`src/rtl/led_pkg.sv`:
```
// Shared types and defaults for the LED drive blocks.
package led_pkg;

    localparam int unsigned DEFAULT_WIDTH = 8;
    localparam int unsigned DEFAULT_STEP  = 1;

    typedef enum logic [1:0] {OFF, STATIC, RAMP_UP, RAMP_DOWN} pwm_state_t;

endpackage

```
`src/rtl/tick_edge_detect.sv`:
```
// Rising-edge detector for a divided clock sampled in the system clock domain.
module tick_edge_detect (
    input  logic clk_in,
    input  logic reset,
    input  logic tick_in,
    output logic tick_rise
);
    logic r_tick_q;

    always_ff @(posedge clk_in) begin
        if (reset) begin
            r_tick_q <= 1'b0;
        end else begin
            r_tick_q <= tick_in;
        end
    end

    assign tick_rise = tick_in & ~r_tick_q;

endmodule

```
`src/rtl/led_pwm_engine.sv`:
```
// Per-LED PWM engine: static or breathe brightness, advanced by rising edges of a divided clock.
// Define LED_PWM_GAMMA_EN to compare against a quadratic gamma curve of the level.
module led_pwm_engine
    import led_pkg::*;
#(
    parameter int unsigned WIDTH = DEFAULT_WIDTH,
    parameter int unsigned STEP  = DEFAULT_STEP
) (
    input  logic             clk_in,
    input  logic             reset,
    input  logic             sleep,
    input  logic             tick_in,
    input  logic             enable,
    input  logic             breathe,
    input  logic [WIDTH-1:0] duty,
    input  logic             duty_load,
    output logic             led_out,
    output logic             period_done,
    output logic [WIDTH-1:0] level_out
);
    typedef logic [WIDTH-1:0] lvl_t;
    typedef logic [WIDTH:0]   ext_t;

    localparam lvl_t CNT_LAST = ~lvl_t'(1);
    localparam lvl_t STEP_N   = lvl_t'(STEP);
    localparam ext_t STEP_W   = ext_t'(STEP);

    lvl_t       r_cnt;
    lvl_t       r_level;
    lvl_t       r_pending;
    lvl_t       r_level_out;
    pwm_state_t r_state;
    logic       r_led;
    logic       r_pd;

    logic       w_tick_rise;
    lvl_t       w_level_cmp;
    ext_t       w_up_sum;
    lvl_t       w_up_level;
    lvl_t       w_dn_level;
    lvl_t       w_wrap_level;
    pwm_state_t w_wrap_state;

    tick_edge_detect u_tick_edge_detect (
        .clk_in    (clk_in),
        .reset     (reset),
        .tick_in   (tick_in),
        .tick_rise (w_tick_rise)
    );

`ifdef LED_PWM_GAMMA_EN
    logic [2*WIDTH-1:0] w_sq;
    lvl_t               w_sq_unused_lo;

    assign w_sq = {{WIDTH{1'b0}}, r_level} * {{WIDTH{1'b0}}, r_level}
                + {{WIDTH{1'b0}}, r_level};
    assign {w_level_cmp, w_sq_unused_lo} = w_sq;
`else
    assign w_level_cmp = r_level;
`endif

    // Ramp arithmetic is done one bit wider so the level saturates instead of wrapping.
    assign w_up_sum   = {1'b0, r_level} + STEP_W;
    assign w_up_level = (w_up_sum > {1'b0, r_pending}) ? r_pending : w_up_sum[WIDTH-1:0];
    assign w_dn_level = ({1'b0, r_level} > STEP_W) ? (r_level - STEP_N) : '0;

    always_comb begin
        w_wrap_level = r_level;
        w_wrap_state = r_state;
        case (r_state)
            STATIC: begin
                if (breathe) begin
                    w_wrap_state = (r_level != '0) ? RAMP_DOWN : RAMP_UP;
                end else begin
                    w_wrap_level = r_pending;
                end
            end
            RAMP_UP: begin
                if (!breathe) begin
                    w_wrap_state = STATIC;
                    w_wrap_level = r_pending;
                end else begin
                    w_wrap_level = w_up_level;
                    if ((w_up_level == r_pending) && (r_pending != '0)) begin
                        w_wrap_state = RAMP_DOWN;
                    end
                end
            end
            RAMP_DOWN: begin
                if (!breathe) begin
                    w_wrap_state = STATIC;
                    w_wrap_level = r_pending;
                end else begin
                    w_wrap_level = w_dn_level;
                    if (w_dn_level == '0) begin
                        w_wrap_state = RAMP_UP;
                    end
                end
            end
            default: ;
        endcase
    end

    always_ff @(posedge clk_in) begin
        if (reset) begin
            r_cnt       <= '0;
            r_level     <= '0;
            r_pending   <= '0;
            r_level_out <= '0;
            r_state     <= OFF;
            r_led       <= 1'b0;
            r_pd        <= 1'b0;
        end else begin
            // Pending is captured even while asleep; a wrap in this cycle still uses the old value.
            if (duty_load) begin
                r_pending <= duty;
            end
            r_level_out <= r_level;
            if (sleep) begin
                r_led <= 1'b0;
                r_pd  <= 1'b0;
            end else begin
                r_led <= enable & (r_cnt < w_level_cmp);
                r_pd  <= 1'b0;
                if (!enable) begin
                    r_state <= OFF;
                    r_cnt   <= '0;
                    r_level <= r_pending;
                end else begin
                    case (r_state)
                        OFF: begin
                            r_cnt   <= '0;
                            r_level <= r_pending;
                            r_state <= breathe ? RAMP_UP : STATIC;
                        end
                        default: begin
                            if (w_tick_rise) begin
                                if (r_cnt == CNT_LAST) begin
                                    r_cnt   <= '0;
                                    r_pd    <= 1'b1;
                                    r_level <= w_wrap_level;
                                    r_state <= w_wrap_state;
                                end else begin
                                    r_cnt <= r_cnt + 1'b1;
                                end
                            end
                        end
                    endcase
                end
            end
        end
    end

    assign led_out     = r_led;
    assign period_done = r_pd;
    assign level_out   = r_level_out;

endmodule

```
`config.mk`:
```
export PLATFORM = ihp-sg13g2
export DESIGN_NAME = led_pwm_engine
export DESIGN_NICKNAME = d
export VERILOG_FILES = /design/src/rtl/led_pkg.sv /design/src/rtl/tick_edge_detect.sv /design/src/rtl/led_pwm_engine.sv
export SDC_FILE = /design/constraint.sdc
export NUM_CORES = 1
export LEC_CHECK = 0
export ABC_AREA = 1
export BUFFER_PORTS_ARGS = -buffer_cell sg13g2_buf_4
export CAP_MARGIN = 40
export CORE_UTILIZATION = 60
export CTS_BUF_LIST = sg13g2_buf_4
export DETAILED_ROUTE_END_ITERATION = 10
export GPL_TIMING_DRIVEN = 0
export PLACE_DENSITY_LB_ADDON = 0.2
export SYNTH_ARGS = -nofsm -noshare
export SYNTH_HDL_FRONTEND = slang
export SYNTH_SLANG_ARGS = --single-unit
export TNS_END_PERCENT = 20
```
`constraint.sdc`:
```
create_clock -name clk_in -period 2.55 [get_ports clk_in]
set_clock_uncertainty 0.15 [all_clocks]
set_input_delay 0.1275 -clock clk_in [delete_from_list [all_inputs] [get_ports clk_in]]
set_output_delay 0.1275 -clock clk_in [all_outputs]
set_load 0.005 [all_outputs]
```
==> results of run 1 <==
-- worst min-delay path, delay by kind of cell --
kind	cells	cell delay, ps
compound gates	2	140
buf+inv	2	160
-- layout make-up --
type / instances / area [µm²] / share of cell area
clock buffers: 9 / 131 / 0.0240
multi-input cells: 259 / 2300 / 0.421
tie cells: 37 / 269 / 0.0492
clock inverters: 3 / 16.3 / 0.00299
plain buffers: 8 / 81.6 / 0.0150
inverters: 45 / 245 / 0.0449
repair buffers: 44 / 604 / 0.111
flip-flops and latches: 37 / 1810 / 0.332
-- cells by family (layout without fill, tap and decap cells) --
family | after synthesis | count (layout) | synth area share
AO/OA/AOI/OAI | 75 | 75 | 0.170
flip-flops | 37 | 37 | 0.408
buffers and inverters | 53 | 109 | 0.0735
XOR/XNOR | 3 | 3 | 0.00980
AND/OR/NAND/NOR | 181 | 181 | 0.337
other | 1 | 37 | 0.00163
-- flip-flops by register name (all words and copies together), names as in the netlist --
name	cells
r_pending	8
u_tick_edge_detect.r_tick_q	1
r_cnt	8
period_done	1
led_out	1
r_level	8
r_state	2
level_out	8
-- per-stage QoR --
stage	power [W]	instances	utilization	setup WS, ps
5_1_grt	0.00151	442	0.768	213
2_1_floorplan	0.00108	386	-	868
3_3_place_gp	0.00115	409	0.709	532
3_5_place_dp	0.00117	417	0.717	505
6_report	0.00144	442	0.768	450
4_1_cts	0.00144	442	0.768	474
-- cell usage in the layout (no fill, tap or decap), drive strengths merged --
master,n
a21oi,41
a221oi,3
a22oi,9
and2,3
buf,48
dfrbpq,37
dlygate4sd3,13
inv,48
nand2,79
nand2b,8
nand3,25
nand3b,2
nand4,1
nor2,41
nor2b,5
nor3,13
nor4,4
o21ai,22
tiehi,37
xnor2,3
-- power by group --
part	total [W]	switching [W]	internal (W)
Clock	0.000263	0.000130	0.000133
Sequential	0.000866	0.0000284	0.000837
Combinational	0.000309	0.000185	0.000124
-- final timing paths --
kind / startpoint / end / slack [ps] / depth (start not counted)
max: r_level[0] / r_level[3] / 450 / 15
min: duty_load / r_pending[1] / 90 / 4
max reg2reg: r_level[0] / r_level[3] / 450 / 15
min reg2reg: r_cnt[7] / r_cnt[7] / 170 / 2
-- per-layer routing --
layer   global-route usage  wire length, µm  vias up  share of wire
Metal1                   -                -     1331              -
Metal2               0.234             4630     1107           0.54
Metal3               0.134             3480       88           0.41
Metal4            0.000654              429        0          0.050
Metal5                   0                0        -              0
==> results.yml, run 1 <==
outcome:
  status: "complete, no violations"
synthesis:
  yosysTopAreaCellShare: 0.408
  yosys.area.top_type: "dfrbpq_1"
  ys_top_cells_by_count: "nand2_1, inv_1, dfrbpq_1, nor2_1, a21oi_1"
  synth.most_common_cell: "nand2_1"
  syn-cell-area_mm2: 0.00444
  synthCells: 350
  yosysSeqAreaShare: 0.408
  synth.area.top_cells: "dfrbpq_1, nand2_1, a21oi_1, nor2_1, inv_1"
  ys_seq_elements: 37
  postSynthAreaPerCell_um2: 12.7
  synth_cell_types: 24
  synth_warnings: 1
  synth_flop_cell: "dfrbpq_1"
clock_tree:
  cts_hold_buf: 13
  cts_sinks: 37
  htree_num_levels: 3
  clockRootBuffer: "buf_4"
  cts_setup_buffers: 0
  clock_latency_ps: 230
  clockBufferDepth: 2
  ctsResizeCount: 0
  cts_tree: "done"
  cts_made_buffers: 9
  clkSlewWorstSetupHoldPaths_ps: 50
power_and_ir_drop:
  p_leak_nw: 133
  ir_drop_mv: 8.90
  power.density_mw_per_mm2: 264
layout:
  num-fill-cells: 333
  area_growth_pct: 22.8
  final_area_mm2: 0.00545
  drive_gt1_frac: 0.129
  final_net_count: 456
  num_antenna_cells: 0
sta:
  drv_slew: 0
  post-route-period-util: 0.824
  fmax_mhz: 476
  fin_tns_setup_ps: 0
  setup_viol: 0
  drv_fanout: 0
  hold_viol_final: 0
  slew-limit-headroom: 0.890
  fin_crit_ps: 2100
  holdWs_ps: 87.3
  rsz0062_at_grt: "no"
  max_slew.worst_pin.slew_ps: 276
drt:
  vias_per_cell: 5.71
  wire_per_inst_um: 19.3
  drcViolationCount: 0
  ant_nets: 0
  drt_iter0_drc: 118
  totalWireLength_um: 8540
  num_vias: 2526
  drtPass1Iterations: 4
grt:
  grt_pass1_wl_um: 14500
  grt_overflow: 0
  grt_pass1_vias: 2466
  grt_use_total: 0.0891
  antenna_found_initial: 0
  grt_max_degree: 9
critical_path:
  worstPathArrival_ps: 2050
  crit_path_cell_trace: "nand3_1 -> nor2_2 -> nand3_1 -> xnor2_1 -> nor2_1 -> nor2_2 -> nand3_1 -> nand3_1 -> buf_4 -> nand2_2 -> nand2_1 -> nand3_1 -> nand2_1 -> nand2_2 -> a21oi_2"
  path_class: "reg -> reg"
  slowest_delay_ps: 280
  crit_slowest_cell: "dfrbpq_1"
  path_max_fanout: 8
  worstSetupStartpointType: "flop"
  worstPathRequired_ps: 2500
  worstSetupEndpointType: "flop"
  crit_top_cell: "nand3_1"
  path_delay_family: "simple AND/OR/NAND/NOR gates"
  crit_buf_inv: 1
floorplanning:
  die_x_um: 121
  die-area_mm2: 0.0147
  die_h_um: 121
  core_area_mm2: 0.00711
  rows: 22
  initial_core_util: 0.625
  io_pins: 25
  tap_cells: 0
placed_design:
  placed_area_mm2: 0.00509
  port_buffers: 23
  place_hpwl_um: 6770
  place.gp.congestion: 0.487
run:
  maxCapViolCount: 0
worst_hold_path:
  hold_path.class: "in -> reg"
(Power assumes the default switching activity.)
==> inputs of run 2 (changes only) <==
--- a/config.mk
+++ b/config.mk
@@ -5,7 +5,7 @@
 export SDC_FILE = /design/constraint.sdc
 export NUM_CORES = 1
 export LEC_CHECK = 0
-export ABC_AREA = 1
+export ABC_AREA = 0
 export BUFFER_PORTS_ARGS = -buffer_cell sg13g2_buf_4
 export CAP_MARGIN = 40
 export CORE_UTILIZATION = 60
==> constraint.sdc (replaced) <==
create_clock -name clk_in -period 2 [get_ports clk_in]
set_clock_uncertainty 0.15 [all_clocks]
set_input_delay 0.1 -clock clk_in [delete_from_list [all_inputs] [get_ports clk_in]]
set_output_delay 0.1 -clock clk_in [all_outputs]
set_load 0.005 [all_outputs]
==> run 2 against run 1 <==
Worst hold slack worse by 16 ps; via count increased by 27%; synthesized cell count rose by 4.6%; clock-buffer cell count did not move; flip-flop and latch count unchanged; final area increased by 19%; non-clock buffer count up 58.
==> results.yml, run 2 <==
outcome:
  status: "complete, no violations"
floorplanning:
  core_area_mm2: 0.00793
  io_pins: 25
  tap_cells: 0
  die_h_um: 127
  rows: 23
  die_x_um: 127
  initial_core_util: 0.634
  die-area_mm2: 0.0160
synthesis:
  synth.area.top_cells: "dfrbpq_1, nor2_1, a21oi_1, nand2b_1, o21ai_1"
  yosysTopAreaCellShare: 0.360
  synth.most_common_cell: "nor2_1"
  ys_seq_elements: 37
  yosysSeqAreaShare: 0.360
  synthCells: 366
  syn-cell-area_mm2: 0.00503
  synth_cell_types: 33
  synth_warnings: 1
  yosys.area.top_type: "dfrbpq_1"
  synth_flop_cell: "dfrbpq_1"
  postSynthAreaPerCell_um2: 13.7
  ys_top_cells_by_count: "nor2_1, dfrbpq_1, a21oi_1, nand2_1, nand2b_1"
critical_path:
  worstPathRequired_ps: 1950
  worst-r2r-setup-slack_ps: 50
  worstPathArrival_ps: 1900
  path_class: "reg -> reg"
  worstSetupEndpointType: "flop"
  reg2reg_from: "r_level[2]"
  path_max_fanout: 8
  r2r_cells: 11
  worstSetupStartpointType: "flop"
  timing.rr.end: "r_level[1]"
drt:
  drt_iter0_drc: 229
  num_vias: 3208
  routedLengthmetal2_um: 5740
  ant_nets: 0
  wire_per_inst_um: 24.9
  dr_wl_metal3_um: 5140
  metal4WireLength_um: 1440
  drtPass1Iterations: 4
  totalWireLength_um: 12400
  drcViolationCount: 0
  vias_per_cell: 6.43
placed_design:
  place_hpwl_um: 8560
  dp_slack_ps: -179
  place.gp.congestion: 0.458
  placed_area_mm2: 0.00582
  port_buffers: 24
sta:
  post-route-period-util: 0.974
  drv_fanout: 0
  max_slew.worst_pin.slew_ps: 288
  fin_crit_ps: 1950
  fin_tns_setup_ps: 0
  setup_viol: 0
  worst_slack_ps: 51.8
  slew-limit-headroom: 0.885
  hold_viol_final: 0
  fmax_mhz: 513
  drv_slew: 0
grt:
  grt_use_total: 0.104
  grt_max_degree: 9
  grt_pass1_wl_um: 18800
  antenna_found_initial: 0
  grt_pass1_vias: 2927
  grt_overflow: 0
clock_tree:
  cts_made_buffers: 9
  clkSlewWorstSetupHoldPaths_ps: 50
  htree_num_levels: 3
  clock_latency_ps: 230
  clockRootBuffer: "buf_4"
  clockBufferDepth: 2
  cts_sinks: 37
  cts_tree: "done"
power_and_ir_drop:
  p_leak_nw: 133
  clockPowerShare: 0.196
  power.density_mw_per_mm2: 274
  power.internal_w: 0.00139
  power_frac_comb: 0.214
  ir_drop_mv: 2.66
  switching_share: 0.222
  power.switching_w: 0.000396
  power_frac_seq: 0.590
run:
  maxCapViolCount: 0
worst_hold_path:
  hold_path.class: "in -> reg"
  min_to: "r_cnt[0]"
  hp-start: "enable"
  min_path_cells: 5
layout:
  layout_commonest_cell: "buf_1"
  num_antenna_cells: 0
  drive_gt1_frac: 0.136
  final_net_count: 513
  final_cell_mix: "buf_1, nor2_1, tiehi"
  area_growth_pct: 29.3
  final_area_mm2: 0.00650
  num-fill-cells: 325
[run 2: cell count changes after synthesis, sizes merged, moves of 5 or more]
cell and change:
mux2 +5, a221oi +8, nor4 +13, nand2b +16
xnor2 +9, nand3 -13, a21o +7, nor2b +12
inv -25, nor3 +5, buf +17, and2 +6
a21oi -12, nand2 -53
[run 2: cells by family (layout without fill, tap and decap cells)]
logic type      after synthesis  after routing  synth area share
simple gates                186            186             0.338
mux                           5              5            0.0180
buf+inv                      45            142            0.0786
compound gates               77             77             0.160
flops                        37             37             0.360
other cells                   1             37           0.00144
xor+xnor                     15             15            0.0433
[run 2: worst max-delay path by stage]
stage | startpoint | end | depth (start not counted)
2_1_floorplan | r_level[1] | r_level[2] | 11
3_3_place_gp | r_level[3] | r_level[1] | 9
3_5_place_dp | r_level[0] | r_level[2] | 12
4_1_cts | r_level[2] | r_level[6] | 12
5_1_grt | r_level[2] | r_level[1] | 11
6_report | r_level[2] | r_level[1] | 11
[run 2: worst max-delay path: stages, from the launching register on]
cell and delay, ps:
dfrbpq_1 250, buf_8 110, buf_2 130, nand3_1 140, buf_1 110, nand4_1 60
o21ai_1 90, nor4_2 230, a21oi_2 130, buf_8 100, nor4_1 190, or3_1 150
[run 2: power groups by stage]
stage	Clock (W)	Combinational [W]	Sequential (W)
6_report	0.000350	0.000381	0.00105
5_1_grt	0.000393	0.000407	0.00105
4_1_cts	0.000361	0.000339	0.00105
3_5_place_dp	0	0.000313	0.00106
3_3_place_gp	0	0.000288	0.00106
2_1_floorplan	0	0.000218	0.00106
[run 2: area by class of cell]
| cell class | count | area, µm² | area share |
|---|---|---|---|
| Timing Repair Buffer | 85 | 1010 | 0.155 |
| Clock buffer | 9 | 131 | 0.0201 |
| Tie cell | 37 | 269 | 0.0413 |
| Inverter | 20 | 109 | 0.0167 |
| Buffer | 25 | 287 | 0.0441 |
| Clock inverter | 3 | 16.3 | 0.00251 |
| Sequential cell | 37 | 1810 | 0.279 |
| Multi-Input combinational cell | 283 | 2870 | 0.441 |
[run 2: through the flow]
step                hold WS (ps)   util  power (W)  std cells
floorplan                   40.1      -    0.00128        402
global placement             107  0.711    0.00135        426
detailed placement           114  0.734    0.00138        451
CTS                         42.9  0.792    0.00175        481
global route                62.2  0.820    0.00185        499
finish                      70.9  0.820    0.00178        499
[run 2: what timing repair did]
item	CTS	global route
pin swaps	0	11
gates resized for setup	7	15
setup buffers	0	18
endpoints found under the setup margin	5	6
hold endpoints to repair	11	0
hold buffers	18	0
[run 2: routing by layer]
metal,global-route usage,vias up,part of all wire
Metal5,0,-,0.0075
Metal4,0.00148,12,0.12
Metal1,-,1527,-
Metal2,0.270,1412,0.46
Metal3,0.160,257,0.41
==> inputs of run 3 (changes only) <==
--- a/config.mk
+++ b/config.mk
@@ -12,7 +12,7 @@
 export CTS_BUF_LIST = sg13g2_buf_4
 export DETAILED_ROUTE_END_ITERATION = 10
 export GPL_TIMING_DRIVEN = 0
-export PLACE_DENSITY_LB_ADDON = 0.2
+export PLACE_DENSITY = 0.86
 export SYNTH_ARGS = -nofsm -noshare
 export SYNTH_HDL_FRONTEND = slang
 export SYNTH_SLANG_ARGS = --single-unit
==> run 3 against run 2 <==
Global-route usage shrank 0.24 points; setup slack got worse by 18 ps; total power fell by 1.3%; cell count down 2.2%; final area down 2.3%; combinational power decreased by 4%; clock-buffer cell count unchanged; critical path type unchanged; register-to-register slack lost 20 ps; maximum frequency decreased by 0.92%; sequential power barely moved; flip-flop and latch count is the same; utilization down 1.9 points.
==> results.yml, run 3 (synthesis results as in run 2) <==
outcome:
  status: "complete, no violations"
drt:
  num_vias: 3066
  vias_per_cell: 6.28
  totalWireLength_um: 11400
  wire_per_inst_um: 23.4
  drcViolationCount: 0
  drtPass1Iterations: 4
  drt_iter0_drc: 238
  ant_nets: 0
run:
  maxCapViolCount: 0
critical_path:
  path_delay_family: "simple AND/OR/NAND/NOR gates"
  worstPathRequired_ps: 1960
  worstSetupEndpointType: "flop"
  slowest_delay_ps: 220
  crit_top_cell: "buf_8"
  path_max_fanout: 8
  crit_slowest_cell: "and4_2"
  path_class: "reg -> reg"
  reg2reg_from: "r_level[0]"
  crit_buf_inv: 4
  crit_path_cell_trace: "buf_8 -> buf_4 -> and4_2 -> and2_2 -> a21o_1 -> nand3_1 -> o21ai_1 -> a21oi_2 -> buf_8 -> buf_8 -> nor4_1 -> or3_1"
  worstPathArrival_ps: 1920
  worstSetupStartpointType: "flop"
  timing.rr.end: "r_level[1]"
  r2r_cells: 12
  worst-r2r-setup-slack_ps: 30
layout:
  final_cell_mix: "buf_1, nor2_1, tiehi"
  num-fill-cells: 340
  num_antenna_cells: 0
  area_growth_pct: 26.3
  seq_area_mm2: 0.00182
  drive_gt1_frac: 0.131
  final_net_count: 502
  multi_input_area_mm2: 0.00284
  fin_cells: 488
  final_area_mm2: 0.00635
clock_tree:
  htree_num_levels: 3
  clockRootBuffer: "buf_4"
  cts_sinks: 37
  clockBufferDepth: 2
  clock_latency_ps: 230
  cts_tree: "done"
  clkSlewWorstSetupHoldPaths_ps: 50
  cts_made_buffers: 9
power_and_ir_drop:
  ir_drop_mv: 1.68
  power.density_mw_per_mm2: 277
  p_leak_nw: 142
worst_hold_path:
  hold_path.class: "in -> reg"
  hp-start: "sleep"
  min_path_cells: 4
  min_to: "led_out"
sta:
  slew-limit-headroom: 0.890
  setup_viol: 0
  max_slew.worst_pin.slew_ps: 275
  fin_crit_ps: 1970
  post-route-period-util: 0.983
  drv_fanout: 0
  drv_slew: 0
  fmax_mhz: 509
  rsz0062_at_grt: "yes"
  hold_viol_final: 0
floorplanning:
  core_area_mm2: 0.00793
  initial_core_util: 0.634
  die_x_um: 127
  io_pins: 25
  rows: 23
  die_h_um: 127
  tap_cells: 0
  die-area_mm2: 0.0160
placed_design:
  placed_area_mm2: 0.00582
  place_hpwl_um: 8550
  port_buffers: 24
  dpl.cell_count: 451
  place.gp.congestion: 0.472
grt:
  grt_pass1_wl_um: 18300
  grt_max_degree: 9
  grt_overflow: 0
  antenna_found_initial: 0
  grt_use_total: 0.102
  grt_pass1_vias: 2958
[run 3: per-layer routing]
metal | global-route usage | wire length (µm) | vias up
Metal4 | 0.00267 | 909 | 6
Metal3 | 0.158 | 4940 | 185
Metal1 | - | - | 1509
Metal5 | 0 | 32 | -
Metal2 | 0.260 | 5550 | 1366
[run 3: timing repair]
| action | 4_1_cts | 5_1_grt |
|---|---|---|
| hold buffers | 15 | 0 |
| endpoints found under the hold margin | 9 | 0 |
| gates cloned | 0 | 0 |
| setup endpoints to repair | 5 | 6 |
| setup buffers | 1 | 9 |
| pin swaps | 1 | 7 |
| resized for setup | 6 | 11 |
[run 3: how the worst max path moves through the flow]
stage	startpoint	to	slack [ps]	depth (start not counted)
3_5_place_dp	r_level[0]	r_level[2]	-160	12
2_1_floorplan	r_level[1]	r_level[2]	390	11
3_3_place_gp	r_cnt[4]	r_level[1]	280	8
6_report	r_level[0]	r_level[1]	30	12
4_1_cts	r_level[2]	r_level[6]	5	12
5_1_grt	r_level[1]	r_level[1]	-30	13
[run 3: area by class of cell]
| class | count | area share |
|---|---|---|
| Buffer | 25 | 0.0451 |
| Clock buffer | 9 | 0.0206 |
| Clock inverter | 3 | 0.00257 |
| Inverter | 20 | 0.0171 |
| Multi-Input combinational cell | 283 | 0.447 |
| Sequential cell | 37 | 0.286 |
| Tie cell | 37 | 0.0423 |
| Timing Repair Buffer | 74 | 0.140 |
[run 3: stage by stage]
step	setup TNS (ps)	power, W	setup slack [ps]	hold slack, ps	utilization
3_5_place_dp	-518	0.00138	-162	113	0.734
5_1_grt	-49.2	0.00184	-30.0	21.1	0.801
3_3_place_gp	0	0.00135	276	110	0.711
6_report	0	0.00176	33.6	20.1	0.801
4_1_cts	0	0.00174	5.37	13.3	0.787
2_1_floorplan	0	0.00128	388	40.1	-
[run 3: worst min-delay path, cell delays in order]
cell	delay (ps)
buf_4	80
nor2_1	60
nand3_1	60
o21ai_1	60
[run 3: report_power, final]
part	total [W]	switching, W	internal [W]
Clock	0.000343	0.000174	0.000169
Combinational	0.000365	0.000189	0.000175
Sequential	0.00105	0.0000159	0.00104
Total	0.00176	0.000379	0.00138
